`src/rtl/alu_nbit_seq_if.sv`:
```
// Operand/result bus for alu_nbit_seq.
// The master side drives operands and the opcode and accepts results; the
// slave side (the ALU) reports readiness and returns Result/Zero/Overflow.
interface alu_nbit_seq_if #(
    parameter int W = 8
);
    logic         in_valid;
    logic         in_ready;
    logic [W-1:0] A;
    logic [W-1:0] B;
    logic [2:0]   Operation;
    logic         out_valid;
    logic         out_ready;
    logic [W-1:0] Result;
    logic         Zero;
    logic         Overflow;

    modport master (
        output in_valid,
        output A,
        output B,
        output Operation,
        output out_ready,
        input  in_ready,
        input  out_valid,
        input  Result,
        input  Zero,
        input  Overflow
    );

    modport slave (
        input  in_valid,
        input  A,
        input  B,
        input  Operation,
        input  out_ready,
        output in_ready,
        output out_valid,
        output Result,
        output Zero,
        output Overflow
    );
endinterface

```
`src/rtl/alu_nbit_seq.sv`:
```
// alu_nbit_seq: W-bit ALU (AND/OR/ADD/SUB/SLT/SLL/SRL) with registered
// Result/Zero/Overflow behind valid/ready handshakes on input and output.
// Define ALU_MUL_EN to add an iterative shift-add unsigned multiply on
// opcode 011 (one partial product per cycle, W+1 cycle latency). Without it,
// opcode 011 finishes in one cycle with Result=0, Zero=1, Overflow=0.
module alu_nbit_seq #(
    parameter int W = 8
) (
    input  logic          clk,
    input  logic          reset,
    alu_nbit_seq_if.slave bus
);
    localparam int SHW = $clog2(W);

    localparam logic [2:0] OP_AND = 3'b000;
    localparam logic [2:0] OP_OR  = 3'b001;
    localparam logic [2:0] OP_ADD = 3'b010;
    localparam logic [2:0] OP_SUB = 3'b110;
    localparam logic [2:0] OP_SLT = 3'b111;
    localparam logic [2:0] OP_SLL = 3'b100;
    localparam logic [2:0] OP_SRL = 3'b101;

`ifdef ALU_MUL_EN
    localparam logic [2:0] OP_MUL = 3'b011;
    localparam int         CW     = SHW + 1;

    typedef enum logic [1:0] {
        IDLE = 2'd0,
        BUSY = 2'd1,
        DONE = 2'd2
    } state_t;
`else
    typedef enum logic {
        IDLE = 1'b0,
        DONE = 1'b1
    } state_t;
`endif

    state_t state;
    state_t state_next;
    state_t accept_target;

    logic         in_ready_c;
    logic         accept;
    logic [W-1:0] result_q;
    logic         zero_q;
    logic         ovf_q;

    logic [W-1:0] alu_result;
    logic         alu_ovf;
    logic [W-1:0] add_sum;
    logic [W-1:0] sub_diff;
    logic         add_ovf;
    logic         sub_ovf;
    logic         slt_less;
    logic [SHW-1:0] shamt;

    // A new operation can enter when idle, or when the held result leaves this cycle.
    assign in_ready_c = (state == IDLE) | ((state == DONE) & bus.out_ready);
    assign accept     = bus.in_valid & in_ready_c;

    assign bus.in_ready  = in_ready_c;
    assign bus.out_valid = (state == DONE);
    assign bus.Result    = result_q;
    assign bus.Zero      = zero_q;
    assign bus.Overflow  = ovf_q;

    assign add_sum  = bus.A + bus.B;
    assign sub_diff = bus.A - bus.B;
    assign add_ovf  = (bus.A[W-1] == bus.B[W-1]) & (add_sum[W-1] != bus.A[W-1]);
    assign sub_ovf  = (bus.A[W-1] != bus.B[W-1]) & (sub_diff[W-1] != bus.A[W-1]);
    assign slt_less = sub_diff[W-1] ^ sub_ovf;
    assign shamt    = bus.B[SHW-1:0];

`ifdef ALU_MUL_EN
    logic [W-1:0]   mcand;
    logic [2*W-1:0] acc;
    logic [2*W-1:0] acc_next;
    logic [W:0]     partial_sum;
    logic [CW-1:0]  cnt;
    logic           last_step;
    logic           is_mul_op;

    assign is_mul_op     = (bus.Operation == OP_MUL);
    assign accept_target = is_mul_op ? BUSY : DONE;
    assign last_step     = (cnt == CW'(W - 1));
    assign partial_sum   = {1'b0, acc[2*W-1:W]} + (acc[0] ? {1'b0, mcand} : {(W+1){1'b0}});
    assign acc_next      = {partial_sum, acc[W-1:1]};

    // Multiplier: capture operands at accept, then one shift-add step per BUSY cycle.
    always_ff @(posedge clk) begin
        if (reset) begin
            cnt   <= '0;
            acc   <= '0;
            mcand <= '0;
        end else if (accept && is_mul_op) begin
            cnt   <= '0;
            acc   <= {{W{1'b0}}, bus.B};
            mcand <= bus.A;
        end else if (state == BUSY) begin
            cnt   <= cnt + CW'(1);
            acc   <= acc_next;
        end
    end
`else
    assign accept_target = DONE;
`endif

    // Single-cycle ALU result and overflow from the live operands at accept.
    always_comb begin
        alu_result = '0;
        alu_ovf    = 1'b0;
        case (bus.Operation)
            OP_AND: alu_result = bus.A & bus.B;
            OP_OR:  alu_result = bus.A | bus.B;
            OP_ADD: begin
                alu_result = add_sum;
                alu_ovf    = add_ovf;
            end
            OP_SUB: begin
                alu_result = sub_diff;
                alu_ovf    = sub_ovf;
            end
            OP_SLT: begin
                alu_result = {{(W-1){1'b0}}, slt_less};
                alu_ovf    = sub_ovf;
            end
            OP_SLL: alu_result = bus.A << shamt;
            OP_SRL: alu_result = bus.A >> shamt;
            default: begin
                alu_result = '0;
                alu_ovf    = 1'b0;
            end
        endcase
    end

    // State register.
    always_ff @(posedge clk) begin
        if (reset) begin
            state <= IDLE;
        end else begin
            state <= state_next;
        end
    end

    // Next-state logic: accepts go straight to DONE or through BUSY for MUL.
    always_comb begin
        state_next = state;
        case (state)
            IDLE: begin
                if (accept) begin
                    state_next = accept_target;
                end
            end
`ifdef ALU_MUL_EN
            BUSY: begin
                if (last_step) begin
                    state_next = DONE;
                end
            end
`endif
            DONE: begin
                if (bus.out_ready) begin
                    state_next = accept ? accept_target : IDLE;
                end
            end
            default: state_next = IDLE;
        endcase
    end

    // Output registers: loaded at accept for single-cycle ops, at the last MUL step otherwise.
    always_ff @(posedge clk) begin
        if (reset) begin
            result_q <= '0;
            zero_q   <= 1'b1;
            ovf_q    <= 1'b0;
`ifdef ALU_MUL_EN
        end else if ((state == BUSY) && last_step) begin
            result_q <= acc_next[W-1:0];
            zero_q   <= (acc_next[W-1:0] == '0);
            ovf_q    <= |acc_next[2*W-1:W];
        end else if (accept && !is_mul_op) begin
`else
        end else if (accept) begin
`endif
            result_q <= alu_result;
            zero_q   <= (alu_result == '0);
            ovf_q    <= alu_ovf;
        end
    end
endmodule

```
`src/flat_wrapper.sv`:
```
// flat-port wrapper written by rule: the top's interface ports become plain ports
module alu_nbit_seq_flat 
#(
    parameter int W = 8
)
  (clk, reset, bus_in_valid, bus_A, bus_B, bus_Operation, bus_out_ready, bus_in_ready, bus_out_valid, bus_Result, bus_Zero, bus_Overflow);
  alu_nbit_seq_if #(.W(W)) bus_i ();
  input  logic clk;
  input  logic reset;
  input wire logic [$bits(bus_i.in_valid)-1:0] bus_in_valid;
  input wire logic [$bits(bus_i.A)-1:0] bus_A;
  input wire logic [$bits(bus_i.B)-1:0] bus_B;
  input wire logic [$bits(bus_i.Operation)-1:0] bus_Operation;
  input wire logic [$bits(bus_i.out_ready)-1:0] bus_out_ready;
  output wire logic [$bits(bus_i.in_ready)-1:0] bus_in_ready;
  output wire logic [$bits(bus_i.out_valid)-1:0] bus_out_valid;
  output wire logic [$bits(bus_i.Result)-1:0] bus_Result;
  output wire logic [$bits(bus_i.Zero)-1:0] bus_Zero;
  output wire logic [$bits(bus_i.Overflow)-1:0] bus_Overflow;
  assign bus_i.in_valid = bus_in_valid;
  assign bus_i.A = bus_A;
  assign bus_i.B = bus_B;
  assign bus_i.Operation = bus_Operation;
  assign bus_i.out_ready = bus_out_ready;
  assign bus_in_ready = bus_i.in_ready;
  assign bus_out_valid = bus_i.out_valid;
  assign bus_Result = bus_i.Result;
  assign bus_Zero = bus_i.Zero;
  assign bus_Overflow = bus_i.Overflow;
  alu_nbit_seq #(.W(W)) u_core (.clk(clk), .reset(reset), .bus(bus_i));
endmodule
```
`config.mk`:
```
export PLATFORM = asap7
export DESIGN_NAME = alu_nbit_seq_flat
export DESIGN_NICKNAME = d
export VERILOG_FILES = /design/src/rtl/alu_nbit_seq_if.sv /design/src/rtl/alu_nbit_seq.sv /design/src/flat_wrapper.sv
export SDC_FILE = /design/constraint.sdc
export NUM_CORES = 1
export LEC_CHECK = 0
export BUFFER_PORTS_ARGS = -buffer_cell BUFx2_ASAP7_75t_R
export CAP_MARGIN = 20
export CELL_PAD_IN_SITES_DETAIL_PLACEMENT = 0
export CELL_PAD_IN_SITES_GLOBAL_PLACEMENT = 1
export CORE_MARGIN = 1
export CORE_UTILIZATION = 45
export CORNER = BC
export CTS_BUF_LIST = BUFx4_ASAP7_75t_R BUFx8_ASAP7_75t_R BUFx16f_ASAP7_75t_R
export DETAILED_ROUTE_END_ITERATION = 6
export GPL_ROUTABILITY_DRIVEN = 0
export PLACE_DENSITY_LB_ADDON = 0.12
export SYNTH_ARGS = -nofsm -noshare
export SYNTH_HDL_FRONTEND = slang
export SYNTH_SLANG_ARGS = --single-unit
```
`constraint.sdc`:
```
# times in ps, capacitances in fF
create_clock -name clk -period 330 [get_ports clk]
set_input_delay 16.5 -clock clk [delete_from_list [all_inputs] [get_ports clk]]
set_output_delay 16.5 -clock clk [all_outputs]
set_load 1 [all_outputs]
```
==> results of run 1 <==
-- Yosys cell counts --
library cell,n
AO222x2_ASAP7_75t_R,2
BUFx2_ASAP7_75t_R,17
OR4x1_ASAP7_75t_R,6
AOI22x1_ASAP7_75t_R,1
NOR2x1_ASAP7_75t_R,11
AND2x2_ASAP7_75t_R,16
OA222x2_ASAP7_75t_R,1
AND3x1_ASAP7_75t_R,5
AO221x2_ASAP7_75t_R,1
OA221x2_ASAP7_75t_R,1
AO22x1_ASAP7_75t_R,2
AO221x1_ASAP7_75t_R,1
OR3x1_ASAP7_75t_R,3
INVx1_ASAP7_75t_R,33
NAND2x1_ASAP7_75t_R,29
AND4x1_ASAP7_75t_R,3
BUFx5_ASAP7_75t_R,1
AO211x2_ASAP7_75t_R,1
AO21x1_ASAP7_75t_R,12
BUFx6f_ASAP7_75t_R,2
INVx2_ASAP7_75t_R,2
XOR2x2_ASAP7_75t_R,1
OR5x1_ASAP7_75t_R,1
AO32x1_ASAP7_75t_R,4
OA211x2_ASAP7_75t_R,25
AND5x1_ASAP7_75t_R,4
NOR3x1_ASAP7_75t_R,1
FAx1_ASAP7_75t_R,3
XNOR2x2_ASAP7_75t_R,11
OR3x2_ASAP7_75t_R,1
AOI221x1_ASAP7_75t_R,5
OA22x2_ASAP7_75t_R,3
BUFx3_ASAP7_75t_R,6
OA21x2_ASAP7_75t_R,16
MAJx2_ASAP7_75t_R,12
DFFHQNx1_ASAP7_75t_R,11
OAI21x1_ASAP7_75t_R,7
OA31x2_ASAP7_75t_R,1
AOI21x1_ASAP7_75t_R,9
AOI211x1_ASAP7_75t_R,7
OA33x2_ASAP7_75t_R,4
OR2x2_ASAP7_75t_R,6
-- worst max path at each step --
stage                                 end     start
after floorplan           u_core.bus.Zero  bus_B[0]
after global placement    u_core.bus.Zero  bus_B[1]
after detailed placement  u_core.bus.Zero  bus_B[1]
after CTS                 u_core.bus.Zero  bus_B[1]
after global routing      u_core.bus.Zero  bus_B[1]
final                     u_core.bus.Zero  bus_B[1]
-- kinds of logic after synthesis --
family                   after synthesis  share of synthesized area (%)
AO/OA/AOI/OAI                        103                           40.9
flip-flops                            11                           10.0
adder cells (fa/ha/maj)               15                           6.82
buffers and inverters                 61                           11.6
XOR/XNOR                              12                           6.00
AND/OR/NAND/NOR                       86                           24.6
-- cell usage in the layout (no fill, tap or decap), types with 2 or more instances in the layout --
cell                  instances
DFFHQNx1_ASAP7_75t_R         11
FAx1_ASAP7_75t_R              3
AOI221x1_ASAP7_75t_R          5
OA21x2_ASAP7_75t_R           16
NOR2x1_ASAP7_75t_R           11
OAI21x1_ASAP7_75t_R           7
OA33x2_ASAP7_75t_R            4
OR2x2_ASAP7_75t_R             6
INVx1_ASAP7_75t_R            33
AO22x1_ASAP7_75t_R            2
AOI211x1_ASAP7_75t_R          7
AO21x1_ASAP7_75t_R           12
OR4x1_ASAP7_75t_R             6
BUFx4_ASAP7_75t_R             4
BUFx3_ASAP7_75t_R             3
AND5x1_ASAP7_75t_R            4
OR3x1_ASAP7_75t_R             3
BUFx2_ASAP7_75t_R            36
AND4x1_ASAP7_75t_R            3
NAND2x1_ASAP7_75t_R          29
OA22x2_ASAP7_75t_R            3
INVx2_ASAP7_75t_R             2
XNOR2x2_ASAP7_75t_R          11
MAJx2_ASAP7_75t_R            12
AO222x2_ASAP7_75t_R           2
OA211x2_ASAP7_75t_R          25
AO32x1_ASAP7_75t_R            4
AND2x2_ASAP7_75t_R           16
AOI21x1_ASAP7_75t_R           9
AND3x1_ASAP7_75t_R            5
-- registers in the layout (all words and copies together) (netlist names) --
signal	cells
u_core.bus.Overflow	1
u_core.bus.Result	8
u_core.bus.Zero	1
u_core.bus.out_valid	1
-- what timing repair did --
item,CTS,global route
gates resized for setup,0,0
endpoints found under the hold margin,5,0
hold buffers,2,0
-- critical path: cells and delay by family --
kind / cells / cell delay, ps
and+or+nand+nor: 2 / 53
adders and majority gates: 2 / 61
AOI/OAI and AO/OA: 3 / 62
xor gates and xnor gates: 1 / 31
buffers and inverters: 2 / 49
-- per-layer routing --
metal	up-vias	global-route usage (%)	part of all wire, %	routed length, um
M2	1507	19.5	39	288
M6	0	0	0	0
M1	1073	-	-	-
M4	19	1.43	9.0	67
M5	0	2.10	2.4	18
M7	-	0	0	0
M3	187	17.4	50	371
-- stage by stage --
stage | setup slack (ps) | util, % | power [mW] | std cells
2_1_floorplan | 37.6 | - | 0.183 | 288
3_3_place_gp | 43.1 | 50.7 | 0.202 | 359
5_1_grt | 76.5 | 51.5 | 0.255 | 365
3_5_place_dp | 40.3 | 50.7 | 0.202 | 359
6_report | 81.2 | 51.5 | 0.246 | 365
4_1_cts | 84.1 | 51.5 | 0.247 | 365
-- cell type report --
| cell class | count | area, um2 | area share [%] |
|---|---|---|---|
| Multi-Input combinational cell | 216 | 25.1 | 71.9 |
| Sequential cell | 11 | 3.21 | 9.18 |
| Timing Repair Buffer | 39 | 2.89 | 8.26 |
| Tap cell | 60 | 1.75 | 5.01 |
| Inverter | 35 | 1.56 | 4.47 |
| Clock buffer | 4 | 0.408 | 1.17 |
-- power breakdown --
part	switching, mW	internal [mW]
logic	0.0753	0.0683
registers	0.00170	0.0557
clock network	0.0164	0.0287
==> results.rst, run 1 <==
.. list-table::
   :header-rows: 1

   * - Metric
     - Value
   * - Synthesized netlist cell count
     - between 200 and 300
   * - CTS sink count
     - 11
   * - 1st-pass router iterations
     - 4
   * - Highest ir drop seen on vdd
     - around 1400 uV
   * - Final sum of negative setup slack
     - 0 ps
   * - Sequential share of the synthesized area
     - between 10 and 15%
   * - Syn nets
     - 314
   * - R2r endpoint
     - u_core.bus.Zero
   * - Worst path slowest cell
     - FAx1_ASAP7_75t_R
   * - Min Hold Slack
     - around 2.7 ps
   * - Count of different cell masters after synthesis
     - between 40 and 50
   * - Layout fillers
     - around 400
   * - Total placed instance area
     - roughly 34 um2
   * - Detailed placer's ending HPWL
     - approximately 610 um
   * - CTS Buf Count
     - 3
   * - Power Density
     - a little over 7000 mW/mm2
   * - Area of the die
     - ~110 um2
   * - CTS clock-pin slew for the worst setup and hold paths
     - about 11 ps
   * - Wire length of the first global-routing pass
     - 1.18 mm
   * - Mapped cell area
     - between 30 and 40 um2
   * - Total number of H-tree levels
     - 1
   * - Clock Skew
     - slightly above 0.9 ps
   * - Critical Path, Cell by Cell
     - BUFx2 > INVx2 > FAx1 > FAx1 > XNOR2x2 > AO222x2 > AOI221x1 > AND4x1 > AND5x1 > AO221x2
   * - Initial Utilization
     - 47.3%
   * - TritonCTS clock tree
     - built
   * - Mean cell area of the mapped netlist
     - between 0.1 and 0.15 um2
   * - Number of antenna-violating nets in the routed design
     - 0
   * - Shortest clock period the worst path allows after layout
     - 249 ps
   * - Largest cells by area after synthesis
     - DFFHQNx1_ASAP7_75t_R (10%), OA211x2_ASAP7_75t_R (9.1%), NAND2x1_ASAP7_75t_R (7.9%)
   * - Number of global-route vias before repair
     - roughly 2.4k
   * - Number of hold-slack violations in the final timing report
     - 0
   * - Number of top-level pins
     - 35
   * - Total DRC errors in the routed layout
     - 0
   * - Pin count of the biggest net entering global routing
     - 20
   * - Static power due to leakage
     - ~22 nW
   * - Most numerous cell on the critical path
     - FAx1_ASAP7_75t_R
   * - Hold path start
     - bus_out_ready
   * - Final nets
     - 332
   * - Clock tree buffer depth
     - 2
   * - Setup Crit Path Kind
     - primary input to flop
   * - Final WL
     - 746 um
   * - Reg-to-reg slack, setup
     - about 120 ps
   * - Average via count per standard cell
     - 7.63
   * - Startpoint of the worst register-to-register path
     - u_core.bus.out_valid
   * - Slowest stage delay, CP
     - 36 ps
   * - Clock latency of the later-clocked register in the worst-skew pair
     - 35 ps
   * - Floorplan row count
     - 30
   * - Core Area
     - ~68 um2
   * - Max-slew violation total from the final report
     - 0
   * - Clk Tree Root Cell
     - BUFx4_ASAP7_75t_R
   * - Tightest Pin Transition
     - roughly 58 ps
   * - Cell accounting for the most synthesized area
     - DFFHQNx1_ASAP7_75t_R
   * - Overall global routing resource usage
     - ~8.4%
   * - Post-CTS setup buffer count
     - 0
   * - Classification of the worst-slack hold path
     - primary input to flop
   * - Yosys warning total
     - 1
   * - Wirelength per Cell
     - 2.04 um
   * - Result of the run
     - finished clean
   * - Crit path arrival time
     - 277 ps
   * - FF+latch count, synth
     - 11
   * - Share of final-layout standard cells stronger than drive strength 1
     - 48.2%
   * - Final number of setup-violating endpoints
     - 0
   * - Die height
     - between 10 and 15 um
   * - Iteration-0 DRC Markers
     - 75
   * - Hold-critical path endpoint
     - u_core.bus.out_valid
   * - Unrepaired setup endpoints after global routing
     - no
   * - Final cycle utilization of the critical path
     - between 70 and 80%
   * - Synth-to-Final Area Change
     - 8.96%
   * - Max Clock Freq
     - between 4 and 5 GHz
   * - Startpoint class of the critical path
     - primary input
   * - Critical Path Fanout Max
     - 16
   * - Endpoint kind of the worst setup timing path
     - flop
   * - Post-route cell area
     - 34.9 um2
   * - Count of cells along the worst register-to-register path
     - 6
   * - Area fraction of the dominant cell type after synthesis
     - approximately a tenth
   * - Diode insertion count for antenna repair
     - 0
   * - Data required time of the critical path
     - approximately 360 ps
   * - Buffers added on ports
     - 34
   * - Number of cells on the worst hold path
     - 3
   * - Worst-case headroom to the max-slew limit
     - 81.8%
   * - Gr ovfl total
     - 0
   * - Max capacitance violation total
     - 0
   * - Die boundary width
     - 10.4 um
   * - Vias after detailed routing
     - ~2.8k
No activity file was read; power rests on OpenSTA's default activity.
==> inputs of run 2 (changes only) <==
- ABC_AREA: default -> 1
- CORE_UTILIZATION: 45 -> 41
- clock period: 330 -> 225 ps (I/O delays scaled with it)
==> run 2 against run 1 <==
Effect of this change: routed wire length up 9.8%; sequential share of layout area fell by 1.4 points; synthesized cell count grew 21%; power rose by 59%; critical path depth increased by 4; critical path type unchanged; largest power group unchanged; highest routed layer unchanged.
==> results.rst, run 2 <==
.. list-table::
   :header-rows: 1

   * - Metric
     - Value
   * - Result of the run
     - finished clean
   * - Unrepaired setup endpoints after global routing
     - no
   * - Sequential cell area
     - 3.21 um2 (unchanged)
   * - Synth-to-Final Area Change
     - 14.0%
   * - Critical Path Fanout Max
     - 4 (-12)
   * - Count of different cell masters after synthesis
     - 33 (-21%)
   * - Place WS
     - -3.73 ps (-44.1 ps)
   * - Final number of setup-violating endpoints
     - 0 (unchanged)
   * - Top library cells by usage in the layout, fill and taps aside
     - NAND2x1_ASAP7_75t_R (60), NOR2x1_ASAP7_75t_R (43), INVx1_ASAP7_75t_R (40)
   * - Area fraction of the dominant cell type after synthesis
     - 14.7% (+4.7 points)
   * - Shortest clock period the worst path allows after layout
     - roughly 190 ps
   * - FF+latch count, synth
     - 11 (unchanged)
   * - Max-slew violation total from the final report
     - 0 (unchanged)
   * - Post-CTS setup buffer count
     - 0 (unchanged)
   * - Detailed placer's ending HPWL
     - 715 um (+18%)
   * - Buffers added on ports
     - 34 (unchanged)
   * - Most numerous cell on the critical path
     - OAI21x1_ASAP7_75t_R
   * - Number of hold-slack violations in the final timing report
     - 0 (unchanged)
   * - Fraction of registers with async set or reset after synthesis
     - 0% (unchanged)
   * - Clock Skew
     - 1.03 ps (+0.101 ps)
   * - Clk Tree Root Cell
     - BUFx4_ASAP7_75t_R
   * - Die boundary width
     - 11.4 um (+9.3%)
   * - Share of final-layout standard cells stronger than drive strength 1
     - 29.0% (-19 points)
   * - Core Area
     - 85.8 um2 (+26%)
   * - Worst path slowest cell
     - FAx1_ASAP7_75t_R
   * - Share of the core filled with cells
     - 48.3% (-3.2 points)
   * - Mean cell area of the mapped netlist
     - 0.104 um2 (-6.2%)
   * - Worst-case headroom to the max-slew limit
     - 82.5% (+0.77 points)
   * - Syn nets
     - 374 (+19%)
   * - Max Clock Freq
     - 5.40 GHz
   * - List of most frequent post-synthesis cells
     - NAND2x1_ASAP7_75t_R (61), NOR2x1_ASAP7_75t_R (43), INVx1_ASAP7_75t_R (40), AOI21x1_ASAP7_75t_R (35), OAI21x1_ASAP7_75t_R (30)
   * - CP delay by family, top
     - simple AND/OR/NAND/NOR gates
   * - Mapped cell area
     - 36.3 um2 (+13%)
   * - Initial Utilization
     - 42.4% (-4.9 points)
   * - Total number of H-tree levels
     - 1 (unchanged)
   * - Post-route setup slack
     - 39.8 ps (-41.4 ps)
   * - Non-filler instance count after layout
     - 457 (+25%)
   * - Startpoint class of the critical path
     - primary input
   * - Setup Crit Path Kind
     - primary input to flop
   * - Wire length of the first global-routing pass
     - 1.33 mm (+12%)
   * - Number of global-route vias before repair
     - 2729 (+13%)
   * - Final cycle utilization of the critical path
     - between 80% and 90%
   * - Critical Path, Cell by Cell
     - BUFx2 > INVx1 > NAND2x2 > FAx1 > FAx1 > INVx1 > NOR2x1 > OAI21x1 > OAI21x1 > OR2x2 > AOI21x1 > NOR2x2 > NAND2x1 > OAI21x1
   * - Total DRC errors in the routed layout
     - 0 (unchanged)
   * - Number of top-level pins
     - 35 (unchanged)
   * - Synthesized netlist cell count
     - 348 (+21%)
   * - Diode insertion count for antenna repair
     - 0 (unchanged)
   * - CTS sink count
     - 11 (unchanged)
   * - Clock latency of the later-clocked register in the worst-skew pair
     - 36 ps (about the same)
   * - CTS clock-pin slew for the worst setup and hold paths
     - 12 ps (about the same)
   * - Gr ovfl total
     - 0 (unchanged)
   * - Crit path arrival time
     - 213 ps (-64 ps)
   * - Overall global routing resource usage
     - 7.66% (-0.73 points)
   * - Iteration-0 DRC Markers
     - 32 (-57%)
   * - Sequential share of the synthesized area
     - 8.82% (-1.2 points)
   * - # placed instances
     - 450 (+25%)
   * - 1st-pass router iterations
     - 2 (-2)
   * - Leading register cell type out of synthesis
     - DFFHQNx1_ASAP7_75t_R
   * - CTS Buf Count
     - 3 (unchanged)
   * - Final nets
     - 416 (+25%)
   * - Highest ir drop seen on vdd
     - 2760 uV (+100%)
   * - Resized Gates After CTS
     - 0 (unchanged)
   * - Largest cells by area after synthesis
     - NAND2x1_ASAP7_75t_R (15%), AOI21x1_ASAP7_75t_R (11%), NOR2x1_ASAP7_75t_R (10%)
   * - Classification of the worst-slack hold path
     - primary input to flop
   * - Yosys warning total
     - 1 (unchanged)
   * - Final WL
     - 819 um (+9.8%)
   * - Tightest Pin Transition
     - 55.9 ps (-2.46 ps)
   * - Area of the multi-input gates
     - 29.2 um2 (+16%)
   * - Endpoint kind of the worst setup timing path
     - flop
   * - Overall power after layout
     - 391 uW (+59%)
   * - Combined buffer and inverter count along the critical path
     - 3 (+1)
   * - TritonCTS clock tree
     - built
   * - Cell accounting for the most synthesized area
     - NAND2x1_ASAP7_75t_R
   * - Cell with the most instances after synthesis
     - NAND2x1_ASAP7_75t_R
   * - Pin count of the biggest net entering global routing
     - 21 (+5.0%)
   * - Wirelength per Cell
     - 1.79 um (-12%)
   * - Layout fillers
     - 510 (+25%)
   * - Number of antenna-violating nets in the routed design
     - 0 (unchanged)
   * - Die height
     - 11.4 um (+9.3%)
   * - Power Density
     - 9430 mW/mm2 (+34%)
   * - Max FFs per register
     - 8 (unchanged)
   * - Average via count per standard cell
     - 6.52 (-15%)
   * - Max capacitance violation total
     - 0 (unchanged)
   * - Slowest stage delay, CP
     - 27 ps (-9 ps)
   * - Static power due to leakage
     - 25.4 nW (+18%)
   * - Most common cell after layout, fill and taps aside
     - NAND2x1_ASAP7_75t_R
   * - Data required time of the critical path
     - 253 ps (-105 ps)
   * - Vias after detailed routing
     - 2978 (+6.9%)
   * - Clock tree buffer depth
     - 2 (unchanged)
   * - Floorplan row count
     - 34 (+13%)
   * - Area of the die
     - 130 um2 (+20%)
## run 2: changes by cell type in the layout (fill, tap and decap cells not counted), sizes merged, moves of 7 or more
| cell | previous run | this run |
|---|---|---|
| MAJ | 12 | 1 |
| NOR2 | 11 | 46 |
| NAND3 | 0 | 10 |
| NOR3 | 1 | 8 |
| AOI21 | 9 | 35 |
| BUF | 43 | 57 |
| OAI21 | 7 | 30 |
| XNOR2 | 11 | 4 |
| NAND2 | 29 | 68 |
| OA211 | 25 | 0 |
| INV | 35 | 51 |
## run 2: path summary, 6_finish.rpt
kind                        start              endpoint  slack [ps]  cells past startpoint
max reg2reg  u_core.bus.out_valid       u_core.bus.Zero          54                      9
min reg2reg  u_core.bus.Result[3]  u_core.bus.Result[3]          41                      1
max                      bus_A[0]       u_core.bus.Zero          40                     14
min                         reset  u_core.bus.Result[1]           1                      3
## run 2: where the power goes
part	switching, mW	internal [mW]
combinational	0.148	0.0904
clock	0.0256	0.0422
sequential	0.00327	0.0816
## run 2: cell type report
cell class                      count  area share [%]
Clock buffer                        4           0.985
Timing Repair Buffer               53            10.2
Sequential cell                    11            7.74
Tap cell                           68            4.78
Multi-Input combinational cell    270            70.4
Inverter                           51            5.94
## run 2: repair_timing
action                                 in CTS  in global routing
endpoints found under the hold margin       5                  0
setup endpoints to repair                   0                  0
hold buffers                                3                  0
## run 2: stage by stage
stage	setup TNS (ps)	area (um2)	hold WS, ps
after floorplan	0	36.6	16.4
after global placement	-2.11	40.8	27.2
after detailed placement	-4.20	40.8	27.7
after CTS	0	41.5	1.09
after global routing	0	41.5	1.71
final	0	41.5	1.05
## run 2: worst min-delay path, cell delays in order
cell and delay, ps:
BUFx2_ASAP7_75t_R 10, BUFx2_ASAP7_75t_R 18, AOI211x1_ASAP7_75t_R 9
## run 2: cells by family after synthesis
family	count (synthesis)	share of synthesized area [%]
buf+inv	67	11.1
flops	11	8.82
compound gates	104	32.5
simple gates	156	42.9
xor+xnor	6	2.69
fa+ha+maj	4	2.05
## run 2: per-layer routing
layer | wire length, um | global-route usage (%) | share of wire [%]
M4 | 59 | 1.32 | 7.2
M7 | 0 | 0 | 0
M6 | 0 | 0 | 0
M5 | 12 | 0.777 | 1.5
M2 | 369 | 20.3 | 45
M3 | 379 | 14.5 | 46
==> inputs of run 3 (changes only) <==
- CORE_UTILIZATION: 41 -> 45
- clock period: 225 -> 180 ps (I/O delays scaled with it)
==> run 3 against run 2 <==
Effect of this change: design area is 10% higher; worst setup slack got worse by 31 ps; final cell count up 9.0%; non-clock buffer count is 45 higher; worst hold slack improved by 5.7 ps; largest power group unchanged; highest routed layer unchanged.
==> results.rst, run 3 (synthesis gave the netlist of run 2 again) <==
.. list-table::
   :header-rows: 1

   * - Metric
     - Value
   * - Post-CTS setup buffer count
     - 0 (unchanged)
   * - Critical Path Fanout Max
     - 4 (unchanged)
   * - Vias after detailed routing
     - 3053 (+2.5%)
   * - Shortest clock period the worst path allows after layout
     - 171 ps
   * - Setup Crit Path Kind
     - primary input to flop
   * - Total DRC errors in the routed layout
     - 0 (unchanged)
   * - Total number of H-tree levels
     - 1 (unchanged)
   * - CTS clock-pin slew for the worst setup and hold paths
     - 11 ps (about the same)
   * - Max FFs per register
     - 8 (unchanged)
   * - Die boundary width
     - 11.0 um (-3.7%)
   * - Number of top-level pins
     - 35 (unchanged)
   * - Final WL
     - 820 um (+0.12%)
   * - Power Density
     - 11500 mW/mm2 (+22%)
   * - Buffers added on ports
     - 34 (unchanged)
   * - Average via count per standard cell
     - 6.13 (-5.9%)
   * - Internal Pwr Total
     - 298 uW (+39%)
   * - Wirelength per Cell
     - 1.65 um (-8.1%)
   * - Core Area
     - 77.0 um2 (-10%)
   * - Pin count of the biggest net entering global routing
     - 17 (-19%)
   * - Clock tree buffer depth
     - 2 (unchanged)
   * - Endpoint kind of the worst setup timing path
     - flop
   * - Gr ovfl total
     - 0 (unchanged)
   * - Clk Tree Root Cell
     - BUFx4_ASAP7_75t_R
   * - Crit path arrival time
     - 198 ps (-15 ps)
   * - Initial Utilization
     - 47.2% (+4.8 points)
   * - Top library cells by usage in the layout, fill and taps aside
     - NAND2x1_ASAP7_75t_R (60), BUFx3_ASAP7_75t_R (56), NOR2x1_ASAP7_75t_R (43)
   * - Die height
     - 11.0 um (-3.7%)
   * - Clock Skew
     - 0.794 ps (-0.234 ps)
   * - Share of final-layout standard cells stronger than drive strength 1
     - 36.9% (+7.8 points)
   * - Critical Path, Cell by Cell
     - BUFx3 > NAND2x2 > FAx1 > FAx1 > INVx1 > NOR2x1 > OAI21x1 > OAI21x1 > OR2x2 > AOI21x1 > NOR2x2 > NAND2x1 > OAI21x1
   * - Worst path slowest cell
     - FAx1_ASAP7_75t_R
   * - Number of antenna-violating nets in the routed design
     - 0 (unchanged)
   * - Post-route setup slack
     - 8.77 ps (-31.0 ps)
   * - Tightest Pin Transition
     - 54.2 ps (-1.66 ps)
   * - Floorplan row count
     - 32 (-5.9%)
   * - Register share of total power
     - 20.2% (-1.5 points)
   * - Classification of the worst-slack hold path
     - primary input to flop
   * - Max capacitance violation total
     - 0 (unchanged)
   * - Overall global routing resource usage
     - 8.61% (+0.96 points)
   * - Number of hold-slack violations in the final timing report
     - 0 (unchanged)
   * - Final cycle utilization of the critical path
     - 95.1%
   * - Slowest stage delay, CP
     - 27 ps (about the same)
   * - Static power due to leakage
     - 29.4 nW (+16%)
   * - Area of the die
     - 121 um2 (-7.4%)
   * - Switching portion of total power
     - 43.3% (-1.9 points)
   * - Power dissipated by switching net loads
     - 228 uW (+29%)
   * - Max-slew violation total from the final report
     - 0 (unchanged)
   * - Diode insertion count for antenna repair
     - 0 (unchanged)
   * - Number of global-route vias before repair
     - 2839 (+4.0%)
   * - Data required time of the critical path
     - 207 ps (-46 ps)
   * - Clock latency of the later-clocked register in the worst-skew pair
     - 35 ps (about the same)
   * - CTS Buf Count
     - 3 (unchanged)
   * - CP delay by family, top
     - simple AND/OR/NAND/NOR gates
   * - Wire length of the first global-routing pass
     - 1.37 mm (+3.0%)
   * - Max Clock Freq
     - approximately 5.8 GHz
   * - Most numerous cell on the critical path
     - OAI21x1_ASAP7_75t_R
   * - Startpoint class of the critical path
     - primary input
   * - Iteration-0 DRC Markers
     - 49 (+53%)
   * - Total placed instance area
     - 44.7 um2 (+9.6%)
   * - 1st-pass router iterations
     - 3 (+1)
   * - Unrepaired setup endpoints after global routing
     - yes
   * - CTS sink count
     - 11 (unchanged)
   * - Combined buffer and inverter count along the critical path
     - 2 (-1)
   * - Clk network pwr share
     - 16.0% (-1.3 points)
   * - Worst-case headroom to the max-slew limit
     - 83.0% (+0.52 points)
   * - Final nets
     - 461 (+11%)
   * - Place WS
     - -46.0 ps (-42.3 ps)
   * - Result of the run
     - finished clean
   * - Synth-to-Final Area Change
     - 25.8%
   * - Final number of setup-violating endpoints
     - 0 (unchanged)
   * - Layout fillers
     - 477 (-6.5%)
   * - Detailed placer's ending HPWL
     - 737 um (+3.0%)
   * - Post-route cell area
     - 45.7 um2 (+10%)
   * - Highest ir drop seen on vdd
     - 3660 uV (+33%)
   * - Most common cell after layout, fill and taps aside
     - NAND2x1_ASAP7_75t_R
   * - Combinational power share
     - 63.8% (+2.9 points)
   * - TritonCTS clock tree
     - built
## run 3: cell types whose count changed in the layout (fill, tap and decap cells not counted)
cell / change
INVx3_ASAP7_75t_R: +1
BUFx12f_ASAP7_75t_R: +1
BUFx3_ASAP7_75t_R: +42
INVx5_ASAP7_75t_R: +1
BUFx6f_ASAP7_75t_R: +3
BUFx2_ASAP7_75t_R: -1
INVx1_ASAP7_75t_R: -2
## run 3: per-layer routing
layer	up-vias	routed length [um]	global-route usage, %
M1	1282	-	-
M6	0	0	0
M7	-	0	0
M2	1623	360	21.9
M5	0	14	1.23
M3	131	387	16.8
M4	17	58	1.68
## run 3: worst paths after layout
kind / startpoint / to / slack [ps] / cells after the start
max: bus_B[0] / u_core.bus.Zero / 9 / 13
max reg2reg: u_core.bus.out_valid / u_core.bus.Result[6] / 23 / 5
min: reset / u_core.bus.Result[7] / 7 / 4
min reg2reg: u_core.bus.Result[1] / u_core.bus.Result[1] / 41 / 1
## run 3: worst min-delay path, delay by kind of cell
family	cells	cell delay [ps]
AOI/OAI and AO/OA	2	18
buffers and inverters	2	26
## run 3: final cells by class
type	count	area [um2]	share of cell area (%)
multi-input cells	270	29.2	63.8
repair buffers	98	8.51	18.6
flip-flops and latches	11	3.21	7.02
inverters	51	2.55	5.58
well taps	64	1.87	4.08
clock buffers	4	0.408	0.893
## run 3: repair_timing
action | 4_1_cts | 5_1_grt
hold endpoints to repair | 7 | 0
setup endpoints to repair | 1 | 3
hold buffers | 4 | 0
pin swaps | 9 | 9
cloned | 0 | 0
gates resized for setup | 2 | 8
## run 3: through the flow
step                total power [mW]  cells  hold WS [ps]  TNS [ps]  utilization [%]
detailed placement             0.440    490          24.6      -288             58.1
global route                   0.544    498          7.93     -1.05             59.4
floorplan                      0.358    348          14.1      -174                -
CTS                            0.525    498          6.06         0             59.1
finish                         0.525    498          6.71         0             59.4
global placement               0.439    490          24.6      -271             58.1
## run 3: power groups by stage
stage	registers, mW	clock network [mW]	logic (mW)
after global routing	0.107	0.0874	0.350
after detailed placement	0.109	0	0.331
after floorplan	0.108	0	0.250
after global placement	0.109	0	0.330
after CTS	0.106	0.0847	0.334
final	0.106	0.0840	0.335
